<file path="src/rtl/unsort_pkg.sv">
// Shared defaults, FSM state type and slicing helper for the unsort5_seq restore path.
package unsort_pkg;

  localparam int unsigned DefW  = 4;
  localparam int unsigned DefN  = 5;
  localparam int unsigned DefIW = 3;

  typedef enum logic [1:0] {
    StIdle,
    StScatter,
    StDone
  } state_e;

  // Element 0 lives in the MSBs of a packed vector of n elements, each w bits wide.
  function automatic int unsigned elem_lsb(int unsigned k, int unsigned n, int unsigned w);
    return (n - 1 - k) * w;
  endfunction

endpackage

</file>
<file path="src/rtl/unsort_idx_check.sv">
// Tag checker: tracks which result slots were written and flags out-of-range or repeated indices.
module unsort_idx_check #(
  parameter int unsigned N  = 5,
  parameter int unsigned IW = 3
) (
  input  logic          clk,
  input  logic          rst,
  input  logic          clear,
  input  logic          wr_en,
  input  logic [IW-1:0] wr_idx,
  output logic          err
);

  logic [N-1:0] mask_q, mask_d;
  logic         err_q, err_d;

  always_comb begin
    mask_d = mask_q;
    err_d  = err_q;
    if (clear) begin
      mask_d = '0;
      err_d  = 1'b0;
    end else if (wr_en) begin
      if (wr_idx >= IW'(N)) begin
        err_d = 1'b1;
      end
      for (int s = 0; s < int'(N); s++) begin
        if (wr_idx == IW'(s)) begin
          if (mask_q[s]) err_d = 1'b1;
          mask_d[s] = 1'b1;
        end
      end
    end
  end

  always_ff @(posedge clk or posedge rst) begin
    if (rst) begin
      mask_q <= '0;
      err_q  <= 1'b0;
    end else begin
      mask_q <= mask_d;
      err_q  <= err_d;
    end
  end

  assign err = err_q;

endmodule

</file>
<file path="src/rtl/unsort5_seq.sv">
// Scatters a sorted vector back into original slot order, one element per cycle.
// Optional tag checking is enabled by defining UNSORT_CHECK_EN.
module unsort5_seq
  import unsort_pkg::*;
#(
  parameter int unsigned W  = DefW,
  parameter int unsigned N  = DefN,
  parameter int unsigned IW = DefIW
) (
  input  logic            clk,
  input  logic            rst,
  input  logic            in_valid,
  output logic            in_ready,
  input  logic [N*W-1:0]  in_data,
  input  logic [N*IW-1:0] in_idx,
  output logic            out_valid,
  input  logic            out_ready,
  output logic [N*W-1:0]  out_data,
  output logic            err
);

  state_e            state_q, state_d;
  logic [IW-1:0]     k_q, k_d;
  logic [N*W-1:0]    data_q, data_d;
  logic [N*IW-1:0]   idx_q, idx_d;
  logic [W-1:0]      buf_q [N];
  logic [W-1:0]      buf_d [N];
  logic [IW-1:0]     cur_idx;
  logic [W-1:0]      cur_val;
  logic              accept;
  logic              scatter_wr;

  assign cur_idx    = idx_q[elem_lsb(32'(k_q), N, IW) +: IW];
  assign cur_val    = data_q[elem_lsb(32'(k_q), N, W) +: W];
  assign accept     = (state_q == StIdle) && in_valid;
  assign scatter_wr = (state_q == StScatter);

  assign in_ready  = (state_q == StIdle);
  assign out_valid = (state_q == StDone);

  always_comb begin
    state_d = state_q;
    k_d     = k_q;
    data_d  = data_q;
    idx_d   = idx_q;
    buf_d   = buf_q;
    unique case (state_q)
      StIdle: begin
        if (in_valid) begin
          data_d = in_data;
          idx_d  = in_idx;
          k_d    = '0;
          for (int s = 0; s < int'(N); s++) buf_d[s] = '0;
          state_d = StScatter;
        end
      end
      StScatter: begin
        // Out-of-range indices match no slot, so the element is simply dropped.
        for (int s = 0; s < int'(N); s++) begin
          if (cur_idx == IW'(s)) buf_d[s] = cur_val;
        end
        k_d = k_q + IW'(1);
        if (k_q == IW'(N - 1)) begin
          k_d     = '0;
          state_d = StDone;
        end
      end
      StDone: begin
        if (out_ready) state_d = StIdle;
      end
      default: state_d = StIdle;
    endcase
  end

  always_ff @(posedge clk or posedge rst) begin
    if (rst) begin
      state_q <= StIdle;
      k_q     <= '0;
      data_q  <= '0;
      idx_q   <= '0;
      for (int s = 0; s < int'(N); s++) buf_q[s] <= '0;
    end else begin
      state_q <= state_d;
      k_q     <= k_d;
      data_q  <= data_d;
      idx_q   <= idx_d;
      for (int s = 0; s < int'(N); s++) buf_q[s] <= buf_d[s];
    end
  end

  always_comb begin
    out_data = '0;
    for (int s = 0; s < int'(N); s++) begin
      out_data[elem_lsb(32'(s), N, W) +: W] = buf_q[s];
    end
  end

`ifdef UNSORT_CHECK_EN
  unsort_idx_check #(
    .N  (N),
    .IW (IW)
  ) u_idx_check (
    .clk    (clk),
    .rst    (rst),
    .clear  (accept),
    .wr_en  (scatter_wr),
    .wr_idx (cur_idx),
    .err    (err)
  );
`else
  logic unused_chk;
  assign unused_chk = accept ^ scatter_wr;
  assign err        = 1'b0;
`endif

endmodule
</file>
<file path="config.mk">
export PLATFORM = asap7
export DESIGN_NAME = unsort5_seq
export DESIGN_NICKNAME = d
export VERILOG_FILES = /design/src/rtl/unsort_pkg.sv /design/src/rtl/unsort_idx_check.sv /design/src/rtl/unsort5_seq.sv
export SDC_FILE = /design/constraint.sdc
export NUM_CORES = 1
export LEC_CHECK = 0
export BUFFER_PORTS_ARGS = -buffer_cell BUFx2_ASAP7_75t_R
export CELL_PAD_IN_SITES_DETAIL_PLACEMENT = 0
export CELL_PAD_IN_SITES_GLOBAL_PLACEMENT = 1
export CORE_ASPECT_RATIO = 0.75
export CORE_MARGIN = 1.5
export CORE_UTILIZATION = 40
export CORNER = TC
export DETAILED_ROUTE_END_ITERATION = 8
export PLACE_DENSITY_LB_ADDON = 0.08
export SLEW_MARGIN = 0
export SYNTH_ARGS = -nofsm -noshare
export SYNTH_HDL_FRONTEND = slang
export SYNTH_SLANG_ARGS = --single-unit
</file>
<file path="constraint.sdc">
# times in ps, capacitances in fF
create_clock -name clk -period 587 [get_ports clk]
set_clock_uncertainty 20 [all_clocks]
set_input_delay 117.4 -clock clk [delete_from_list [all_inputs] [get_ports clk]]
set_output_delay 117.4 -clock clk [all_outputs]
set_load 1 [all_outputs]
</file>
==> run_results.csv, run 1 <==
group,metric,value,unit
detailed_routing,vias_per_cell,6.42,
grt,grt_max_degree,61,
cells_and_area,fill_cells,662,
cells_and_area,ff_latch_area,22.7,um2
setup_path,rr_endpoint,"out_data[10]$_DFFE_PP0P_",
power_and_ir_drop,internal_power,0.000424,W
worst_hold_path,hold_end,"data_q[0]$_DFFE_PP0P_",
setup_path,cp-end-kind,"flip-flop",
cells_and_area,drive_gt1_frac,0.415,
die,core-area,116,um2
setup_path,reg2reg_depth,6,
sta,rsz0062_at_grt,"false",
detailed_routing,final_antenna_net_count,0,
synth,ys.flop_type,"DFFASRHQNx1",
cells_and_area,multiInputGateArea,21.4,um2
setup_path,setup.worst_path.start,"k_q[1]$_DFFE_PP0P_",
die,rows,34,
power_and_ir_drop,seq_power_share,0.342,
worst_hold_path,min_path_type,"reg2reg",
outcome,status,"completed",
placement,port_buffers,60,
clocking,clk_pin_slew,20,ps
synth,synth_area_leader_cell,"DFFASRHQNx1",
die,start_util,0.414,
clocking,cts.path.max_buffers,2,
grt,grt_usage,0.0647,
clocking,htree_num_levels,3,
power_and_ir_drop,p_comb_frac,0.509,
setup_path,crit_path_start_kind,"flip-flop",
sta,setup_viol,0,
clocking,cts_setup_buffers,0,
sta,slew_headroom,0.154,
power_and_ir_drop,powerDensity,12200,nW/um2
detailed_routing,wire_per_inst,1.91,um
die,pin_count,62,
detailed_routing,drc,0,
detailed_routing,vias,3333,
placement,dpl.hpwl,710,um
clocking,cts_tree,"done",
power_and_ir_drop,swShare,0.393,
detailed_routing,drt_iter0_drc,55,
cells_and_area,area_growth,19.4,%
worst_hold_path,min_path_cells,2,
sta,fin_crit_sh,0.733,
die,die_area,195,um2
die,die_w,15.6,um
clocking,cts_sinks,60,
detailed_routing,first_pass_iters,3,
sta,period_minus_slack,431,ps
grt,globalRouteOverflowTotal,0,
synth,synthTopCellsByArea,"DFFASRHQNx1, OA21x2, NAND2x1, OA211x2, INVx1",
synth,yosys-top-cells-count,"DFFASRHQNx1, OA21x2, INVx1, NAND2x1, NOR2x1",
synth,synthCells,333,
placement,gp_congestion,0.515,
setup_path,worstSetupPathType,"reg2reg",
synth,seq_area_frac_synth,0.476,
setup_path,r2r_slack,156,ps
setup_path,crit_fanout,24,
synth,yosysWarnings,1,
clocking,clk_latency,61,ps
worst_hold_path,holdCritStartpoint,"data_q[0]$_DFFE_PP0P_",
grt,grt_pass1_wl,1600,um
power_and_ir_drop,p_total,0.000698,W
power_and_ir_drop,p_switching,0.000274,W
detailed_routing,wirelength,991,um
power_and_ir_drop,pwr-share-clk,0.149,
cells_and_area,antenna_cells,0,
synth,yosysMostFrequentCell,"DFFASRHQNx1",
setup_path,worstPathArrival,455,ps
clocking,cts_buffers,9,
clocking,ctsHoldBuffers,0,
sta,hold_viol,0,
power_and_ir_drop,leakage,39.7,nW
synth,synth.distinct_cells,32,
die,die_height,12.5,um
placement,placed_cells,503,
sta,timing.fmax,2.32,GHz
sta,tightest_slew,271,ps
flow_run,cap_viol_max_count,0,
cells_and_area,finalNonFillerCells,519,
synth,avgSynthCellArea,0.143,um2
grt,grt_pass1_vias,3166,
sta,setup-tns-final,0,ps
sta,slew_viol_final,0,
synth,netlist_area,47.8,um2
cells_and_area,nets,485,
setup_path,required,611,ps
setup_path,regToRegStartpoint,"k_q[1]$_DFFE_PP0P_",
power_and_ir_drop,vdd.ir_drop.worst,2720,uV
synth,synth_seq_cells,60,
synth,yosys.area.top_type_share,0.476,
synth,synthArstFlopShare,1.00,
clocking,cts_root_buf,"BUFx4",
clocking,cts_resized,0,
[critical path: stages, from the launching register on]
cell and delay, ps:
DFFASRHQNx1 142, INVx2 54, OR4x1 54, AO22x2 31, OA211x2 57, NAND2x2 24, AO21x2 24
[stage by stage]
step	hold slack, ps	util	cell area (um2)	worst slack (ps)
after global routing	51.1	0.494	57.1	141
final	50.2	0.494	57.1	156
after CTS	50.8	0.494	57.1	158
after floorplan	48.0	-	50.4	279
after detailed placement	51.1	0.477	55.1	162
after global placement	51.3	0.477	55.1	167
[placed cells by master (no fill, tap or decap), drive strengths merged, types with 15 or more instances in the layout]
cell type and n:
BUF 76, OR2 15, INV 40, NOR2 17
OA21 49, AO21 22, DFFASRHQN 60, NAND2 38
OA211 16, TIEHI 60
[registers in the layout, summed over array words and instances (netlist names)]
register  flops
data_q       20
state_q       2
k_q           3
out_data     20
idx_q        15
[power by group through the flow]
stage	Combinational [W]	Sequential, W	Clock [W]
after floorplan	0.000339	0.000219	0
after global placement	0.000354	0.000243	0
after detailed placement	0.000355	0.000243	0
after global routing	0.000375	0.000244	0.000110
final	0.000355	0.000239	0.000104
after CTS	0.000356	0.000240	0.000106
[worst max-delay path by stage]
stage                                    end  slack, ps  depth (start not counted)
finish              out_data[10]$_DFFE_PP0P_        156                          6
global route         out_data[8]$_DFFE_PP0P_        141                          6
CTS                 out_data[10]$_DFFE_PP0P_        158                          6
detailed placement   out_data[9]$_DFFE_PP0P_        162                          6
global placement    out_data[11]$_DFFE_PP0P_        167                          6
floorplan           out_data[16]$_DFFE_PP0P_        279                          7
[area by class of cell]
type                       instances  area share
inverter                          38      0.0304
tie                               61      0.0468
timing repair buffer              62      0.0797
tap                               68      0.0347
sequential                        60       0.399
clock inverter                     2     0.00255
clock buffer                      14      0.0324
multi-input combinational        214       0.375
[logic make-up (layout without fill, tap and decap cells)]
| family | count (synthesis) | in the layout | synth area share |
|---|---|---|---|
| AOI/OAI and AO/OA | 101 | 101 | 0.231 |
| buffers and inverters | 57 | 116 | 0.0745 |
| and+or+nand+nor | 113 | 113 | 0.216 |
| other | 2 | 61 | 0.00183 |
| DFF | 60 | 60 | 0.476 |
[layer usage]
metal,up-vias,wire length [um],global-route usage
M6,0,0,0
M1,1277,-,-
M5,0,39,0.0196
M3,142,440,0.117
M4,40,60,0.0245
M2,1874,450,0.156
M7,-,0,0
(Power assumes the default switching activity.)
==> run 2: changes to the inputs <==
==> constraint.sdc (replaced) <==
# times in ps, capacitances in fF
create_clock -name clk -period 400 [get_ports clk]
set_clock_uncertainty 20 [all_clocks]
set_input_delay 80 -clock clk [delete_from_list [all_inputs] [get_ports clk]]
set_output_delay 80 -clock clk [all_outputs]
set_load 1 [all_outputs]
==> run_results.csv, run 2 (synthesis results as in run 1) <==
group,metric,value,unit
clocking,ctsHoldBuffers,0,
outcome,status,"completed",
cells_and_area,final_common_cell,"BUFx2",
die,pin_count,62,
clocking,cts_setup_buffers,0,
sta,slew_headroom,0.504,
clocking,clk_latency,61,ps
setup_path,worstSetupPathType,"reg2reg",
grt,grt_max_degree,45,
sta,timing.fmax,2.71,GHz
detailed_routing,first_pass_iters,2,
cells_and_area,mostFrequentLayoutCells,"BUFx2, DFFASRHQNx1, TIEHIx1",
setup_path,r2r_slack,31,ps
cells_and_area,antenna_cells,0,
detailed_routing,wirelength,974,um
worst_hold_path,holdCritStartpoint,"in_idx[14]",
cells_and_area,drive_gt1_frac,0.421,
clocking,cts_tree,"done",
setup_path,rr_endpoint,"out_data[3]$_DFFE_PP0P_",
setup_path,crit_path_start_kind,"flip-flop",
power_and_ir_drop,vdd.ir_drop.worst,3740,uV
clocking,cts_sinks,60,
setup_path,cp-end-kind,"flip-flop",
worst_hold_path,min_path_type,"in2reg",
setup_path,regToRegStartpoint,"k_q[1]$_DFFE_PP0P_",
grt,globalRouteOverflowTotal,0,
sta,tightest_slew,159,ps
grt,grt_pass1_vias,3038,
die,die_area,195,um2
detailed_routing,drt_iter0_drc,75,
sta,setup-tns-final,0,ps
placement,placed_area,55.7,um2
detailed_routing,drc,0,
setup_path,crit_fanout,15,
setup_path,worstPathArrival,405,ps
cells_and_area,nets,491,
sta,slew_viol_final,0,
clocking,cts_buffers,9,
detailed_routing,wire_per_inst,1.86,um
clocking,cts_resized,0,
grt,grt_pass1_wl,1540,um
cells_and_area,design_area,57.5,um2
power_and_ir_drop,leakage,40.3,nW
cells_and_area,area_growth,20.3,%
sta,hold_viol,0,
sta,setup_viol,0,
flow_run,cap_viol_max_count,0,
detailed_routing,vias,3313,
die,core-area,116,um2
die,rows,34,
worst_hold_path,hold_end,"idx_q[14]$_DFFE_PP0P_",
power_and_ir_drop,powerDensity,17700,nW/um2
clocking,cts.path.max_buffers,2,
placement,dpl.hpwl,734,um
grt,grt_usage,0.0625,
clocking,clk_pin_slew,20,ps
clocking,cts_root_buf,"BUFx4",
sta,period_minus_slack,369,ps
detailed_routing,vias_per_cell,6.32,
die,die_height,12.5,um
setup_path,reg2reg_depth,7,
die,start_util,0.414,
clocking,htree_num_levels,3,
setup_path,required,435,ps
sta,rsz0062_at_grt,"false",
die,die_w,15.6,um
placement,gp_congestion,0.537,
worst_hold_path,min_path_cells,2,
placement,port_buffers,60,
sta,fin_crit_sh,0.923,
detailed_routing,final_antenna_net_count,0,
[run 2: cell types whose count changed in the layout (fill, tap and decap cells not counted), sizes merged]
cell | before | now
INV | 40 | 38
BUF | 76 | 83
[run 2: worst max path at each step]
stage	start	end	slack (ps)
after floorplan	k_q[1]$_DFFE_PP0P_	out_data[16]$_DFFE_PP0P_	92
after global placement	k_q[1]$_DFFE_PP0P_	out_data[17]$_DFFE_PP0P_	41
after detailed placement	k_q[1]$_DFFE_PP0P_	out_data[1]$_DFFE_PP0P_	36
after CTS	k_q[1]$_DFFE_PP0P_	out_data[16]$_DFFE_PP0P_	31
after global routing	k_q[1]$_DFFE_PP0P_	out_data[3]$_DFFE_PP0P_	20
final	k_q[1]$_DFFE_PP0P_	out_data[3]$_DFFE_PP0P_	31
[run 2: per-layer routing]
layer | wire (um) | track usage | up-vias | part of all wire
M7 | 0 | 0 | - | 0
M3 | 435 | 0.117 | 155 | 0.45
M6 | 0 | 0 | 0 | 0
M2 | 426 | 0.143 | 1829 | 0.44
M5 | 37 | 0.0192 | 0 | 0.038
M1 | - | - | 1288 | -
M4 | 74 | 0.0275 | 41 | 0.076
[run 2: area by class of cell]
| type | instances | area [um2] |
|---|---|---|
| sequential | 60 | 22.7 |
| clock buffer | 15 | 1.82 |
| tap | 68 | 1.98 |
| fill | 638 | 58.0 |
| inverter | 38 | 1.74 |
| tie | 61 | 2.67 |
| multi-input combinational | 214 | 21.4 |
| timing repair buffer | 68 | 5.13 |
[run 2: per-stage QoR]
| step | power [W] | util | hold WS, ps | instances | setup slack [ps] |
|---|---|---|---|---|---|
| 2_1_floorplan | 0.000819 | - | 48.0 | 392 | 91.7 |
| 5_1_grt | 0.00106 | 0.498 | 14.5 | 524 | 20.3 |
| 3_3_place_gp | 0.000878 | 0.482 | 52.1 | 509 | 41.1 |
| 3_5_place_dp | 0.000880 | 0.482 | 51.2 | 509 | 35.7 |
| 6_report | 0.00102 | 0.498 | 19.8 | 524 | 30.6 |
| 4_1_cts | 0.00102 | 0.498 | 17.8 | 524 | 31.3 |
[run 2: worst max-delay path: stages (launching register included)]
cell         delay, ps
DFFASRHQNx1         94
BUFx3               50
NAND2x2             26
OR3x1               24
AND4x2              39
AO211x2             46
NOR3x1              31
OA21x2              31
[run 2: where the power goes]
part           internal, W  switching, W
Sequential        0.000274     0.0000608
Combinational     0.000266      0.000275
Clock            0.0000825     0.0000616
==> run 3: changes to the inputs <==
--- a/config.mk
+++ b/config.mk
@@ -13,6 +13,7 @@
 export CORE_UTILIZATION = 40
 export CORNER = TC
 export DETAILED_ROUTE_END_ITERATION = 8
+export GPL_TIMING_DRIVEN = 1
 export PLACE_DENSITY_LB_ADDON = 0.08
 export SLEW_MARGIN = 0
 export SYNTH_ARGS = -nofsm -noshare
==> constraint.sdc (replaced) <==
# times in ps, capacitances in fF
create_clock -name clk -period 350 [get_ports clk]
set_clock_uncertainty 20 [all_clocks]
set_input_delay 70 -clock clk [delete_from_list [all_inputs] [get_ports clk]]
set_output_delay 70 -clock clk [all_outputs]
set_load 1 [all_outputs]
==> run_results.csv, run 3 (synthesis results as in run 1) <==
group,metric,value,unit
setup_path,worstSetupPathType,"reg2reg",
sta,setup_viol,0,
detailed_routing,m3_length,436,um
sta,tightest_slew,141,ps
sta,rsz0062_at_grt,"false",
placement,dpl.hpwl,749,um
die,die_w,15.6,um
detailed_routing,drc,0,
setup_path,required,375,ps
flow_run,cap_viol_max_count,0,
sta,slew_headroom,0.561,
worst_hold_path,holdCritStartpoint,"in_data[6]",
grt,grt_usage,0.0649,
cells_and_area,design_area,58.4,um2
power_and_ir_drop,leakage,41.8,nW
placement,placed_area,56.6,um2
die,core-area,116,um2
clocking,cts_sinks,60,
power_and_ir_drop,powerDensity,20400,nW/um2
clocking,cts_setup_buffers,0,
detailed_routing,drt_iter0_drc,46,
clocking,ctsHoldBuffers,0,
setup_path,crit_fanout,10,
placement,place_ws,17.1,ps
detailed_routing,wire_per_inst,1.88,um
setup_path,reg2reg_depth,6,
clocking,cts.path.max_buffers,2,
clocking,cts_tree,"done",
grt,grt_max_degree,47,
sta,timing.fmax,2.94,GHz
die,start_util,0.414,
setup_path,r2r_slack,10,ps
sta,period_minus_slack,340,ps
detailed_routing,final_antenna_net_count,0,
die,die_area,195,um2
cells_and_area,area_growth,22.3,%
setup_path,cp-end-kind,"flip-flop",
setup_path,regToRegStartpoint,"k_q[0]$_DFFE_PP0P_",
setup_path,rr_endpoint,"out_data[10]$_DFFE_PP0P_",
power_and_ir_drop,vdd.ir_drop.worst,3680,uV
grt,globalRouteOverflowTotal,0,
grt,grt_pass1_wl,1600,um
sta,fin_crit_sh,0.971,
clocking,clk_pin_slew,23,ps
clocking,cts_buffers,9,
power_and_ir_drop,p_total,0.00119,W
setup_path,slowest_stage,"DFFASRHQNx1",
detailed_routing,vias_per_cell,6.34,
cells_and_area,mostFrequentLayoutCells,"DFFASRHQNx1, TIEHIx1, BUFx2",
detailed_routing,vias,3371,
worst_hold_path,min_path_type,"in2reg",
placement,port_buffers,60,
setup_path,crit_path_start_kind,"flip-flop",
setup_path,worstPathArrival,365,ps
detailed_routing,first_pass_iters,3,
worst_hold_path,min_path_cells,2,
die,rows,34,
worst_hold_path,hold_end,"data_q[6]$_DFFE_PP0P_",
clocking,clk_latency,62,ps
die,die_height,12.5,um
setup_path,cp_cell_sequence,"INVx3 -> OR4x1 -> AO22x2 -> OA211x2 -> NAND2x2 -> AO21x2",
placement,gp_congestion,0.539,
sta,setup-tns-final,0,ps
sta,hold_viol,0,
cells_and_area,nets,498,
sta,worst_hold_slack,8.16,ps
sta,slew_viol_final,0,
cells_and_area,antenna_cells,0,
outcome,status,"completed",
die,pin_count,62,
sta,fin_ws,10.1,ps
setup_path,max_stage_delay,91,ps
clocking,htree_num_levels,3,
clocking,cts_root_buf,"BUFx4",
detailed_routing,m4_wirelength,85,um
detailed_routing,wirelength,999,um
detailed_routing,drt-m2-wl,438,um
clocking,cts_resized,0,
grt,grt_pass1_vias,3101,
cells_and_area,drive_gt1_frac,0.431,
==> run 3: cell types whose count changed in the layout (fill, tap and decap cells not counted) <==
cell    before  now
INVx3        1    2
BUFx2       62   60
BUFx6f       1    6
BUFx8        2    0
BUFx3        7    9
BUFx10       2    3
INVx4        0    3
==> run 3: worst max-delay path by stage <==
stage                                     to                from  cells after the start  slack [ps]
floorplan           out_data[16]$_DFFE_PP0P_  k_q[1]$_DFFE_PP0P_                      7          42
global placement     out_data[9]$_DFFE_PP0P_  k_q[1]$_DFFE_PP0P_                      7          22
detailed placement  out_data[11]$_DFFE_PP0P_  k_q[0]$_DFFE_PP0P_                      6          17
CTS                 out_data[11]$_DFFE_PP0P_  k_q[0]$_DFFE_PP0P_                      6          11
global route        out_data[10]$_DFFE_PP0P_  k_q[0]$_DFFE_PP0P_                      6           3
finish              out_data[10]$_DFFE_PP0P_  k_q[0]$_DFFE_PP0P_                      6          10
==> run 3: cell type report <==
type	instances	area (um2)
tap	68	1.98
timing repair buffer	75	6.04
clock inverter	4	0.335
sequential	60	22.7
inverter	38	1.74
fill	627	57.1
tie	61	2.67
clock buffer	12	1.53
multi-input combinational	214	21.4
==> run 3: worst max-delay path: cells and delay by family (launching register included) <==
family | cells | cell delay [ps]
buffers and inverters | 1 | 27
and+or+nand+nor | 2 | 68
DFF | 1 | 91
AOI/OAI and AO/OA | 3 | 111
==> run 3: power by group <==
| part | switching, W | internal, W | total (W) |
|---|---|---|---|
| logic | 0.000327 | 0.000321 | 0.000648 |
| registers | 0.0000640 | 0.000313 | 0.000377 |
| clock network | 0.0000801 | 0.0000869 | 0.000167 |
==> run 3: per-stage QoR <==
stage,std cells,util
after detailed placement,516,0.490
after global routing,532,0.506
final,532,0.506
after global placement,516,0.490
after CTS,532,0.506
after floorplan,392,-
==> run 3: metal layers <==
layer,global-route usage,vias to the layer above,share of wire
M1,-,1303,-
M2,0.160,1845,0.44
M3,0.113,183,0.44
M4,0.0263,40,0.085
M5,0.0202,0,0.039
M6,0,0,0
M7,0,-,0
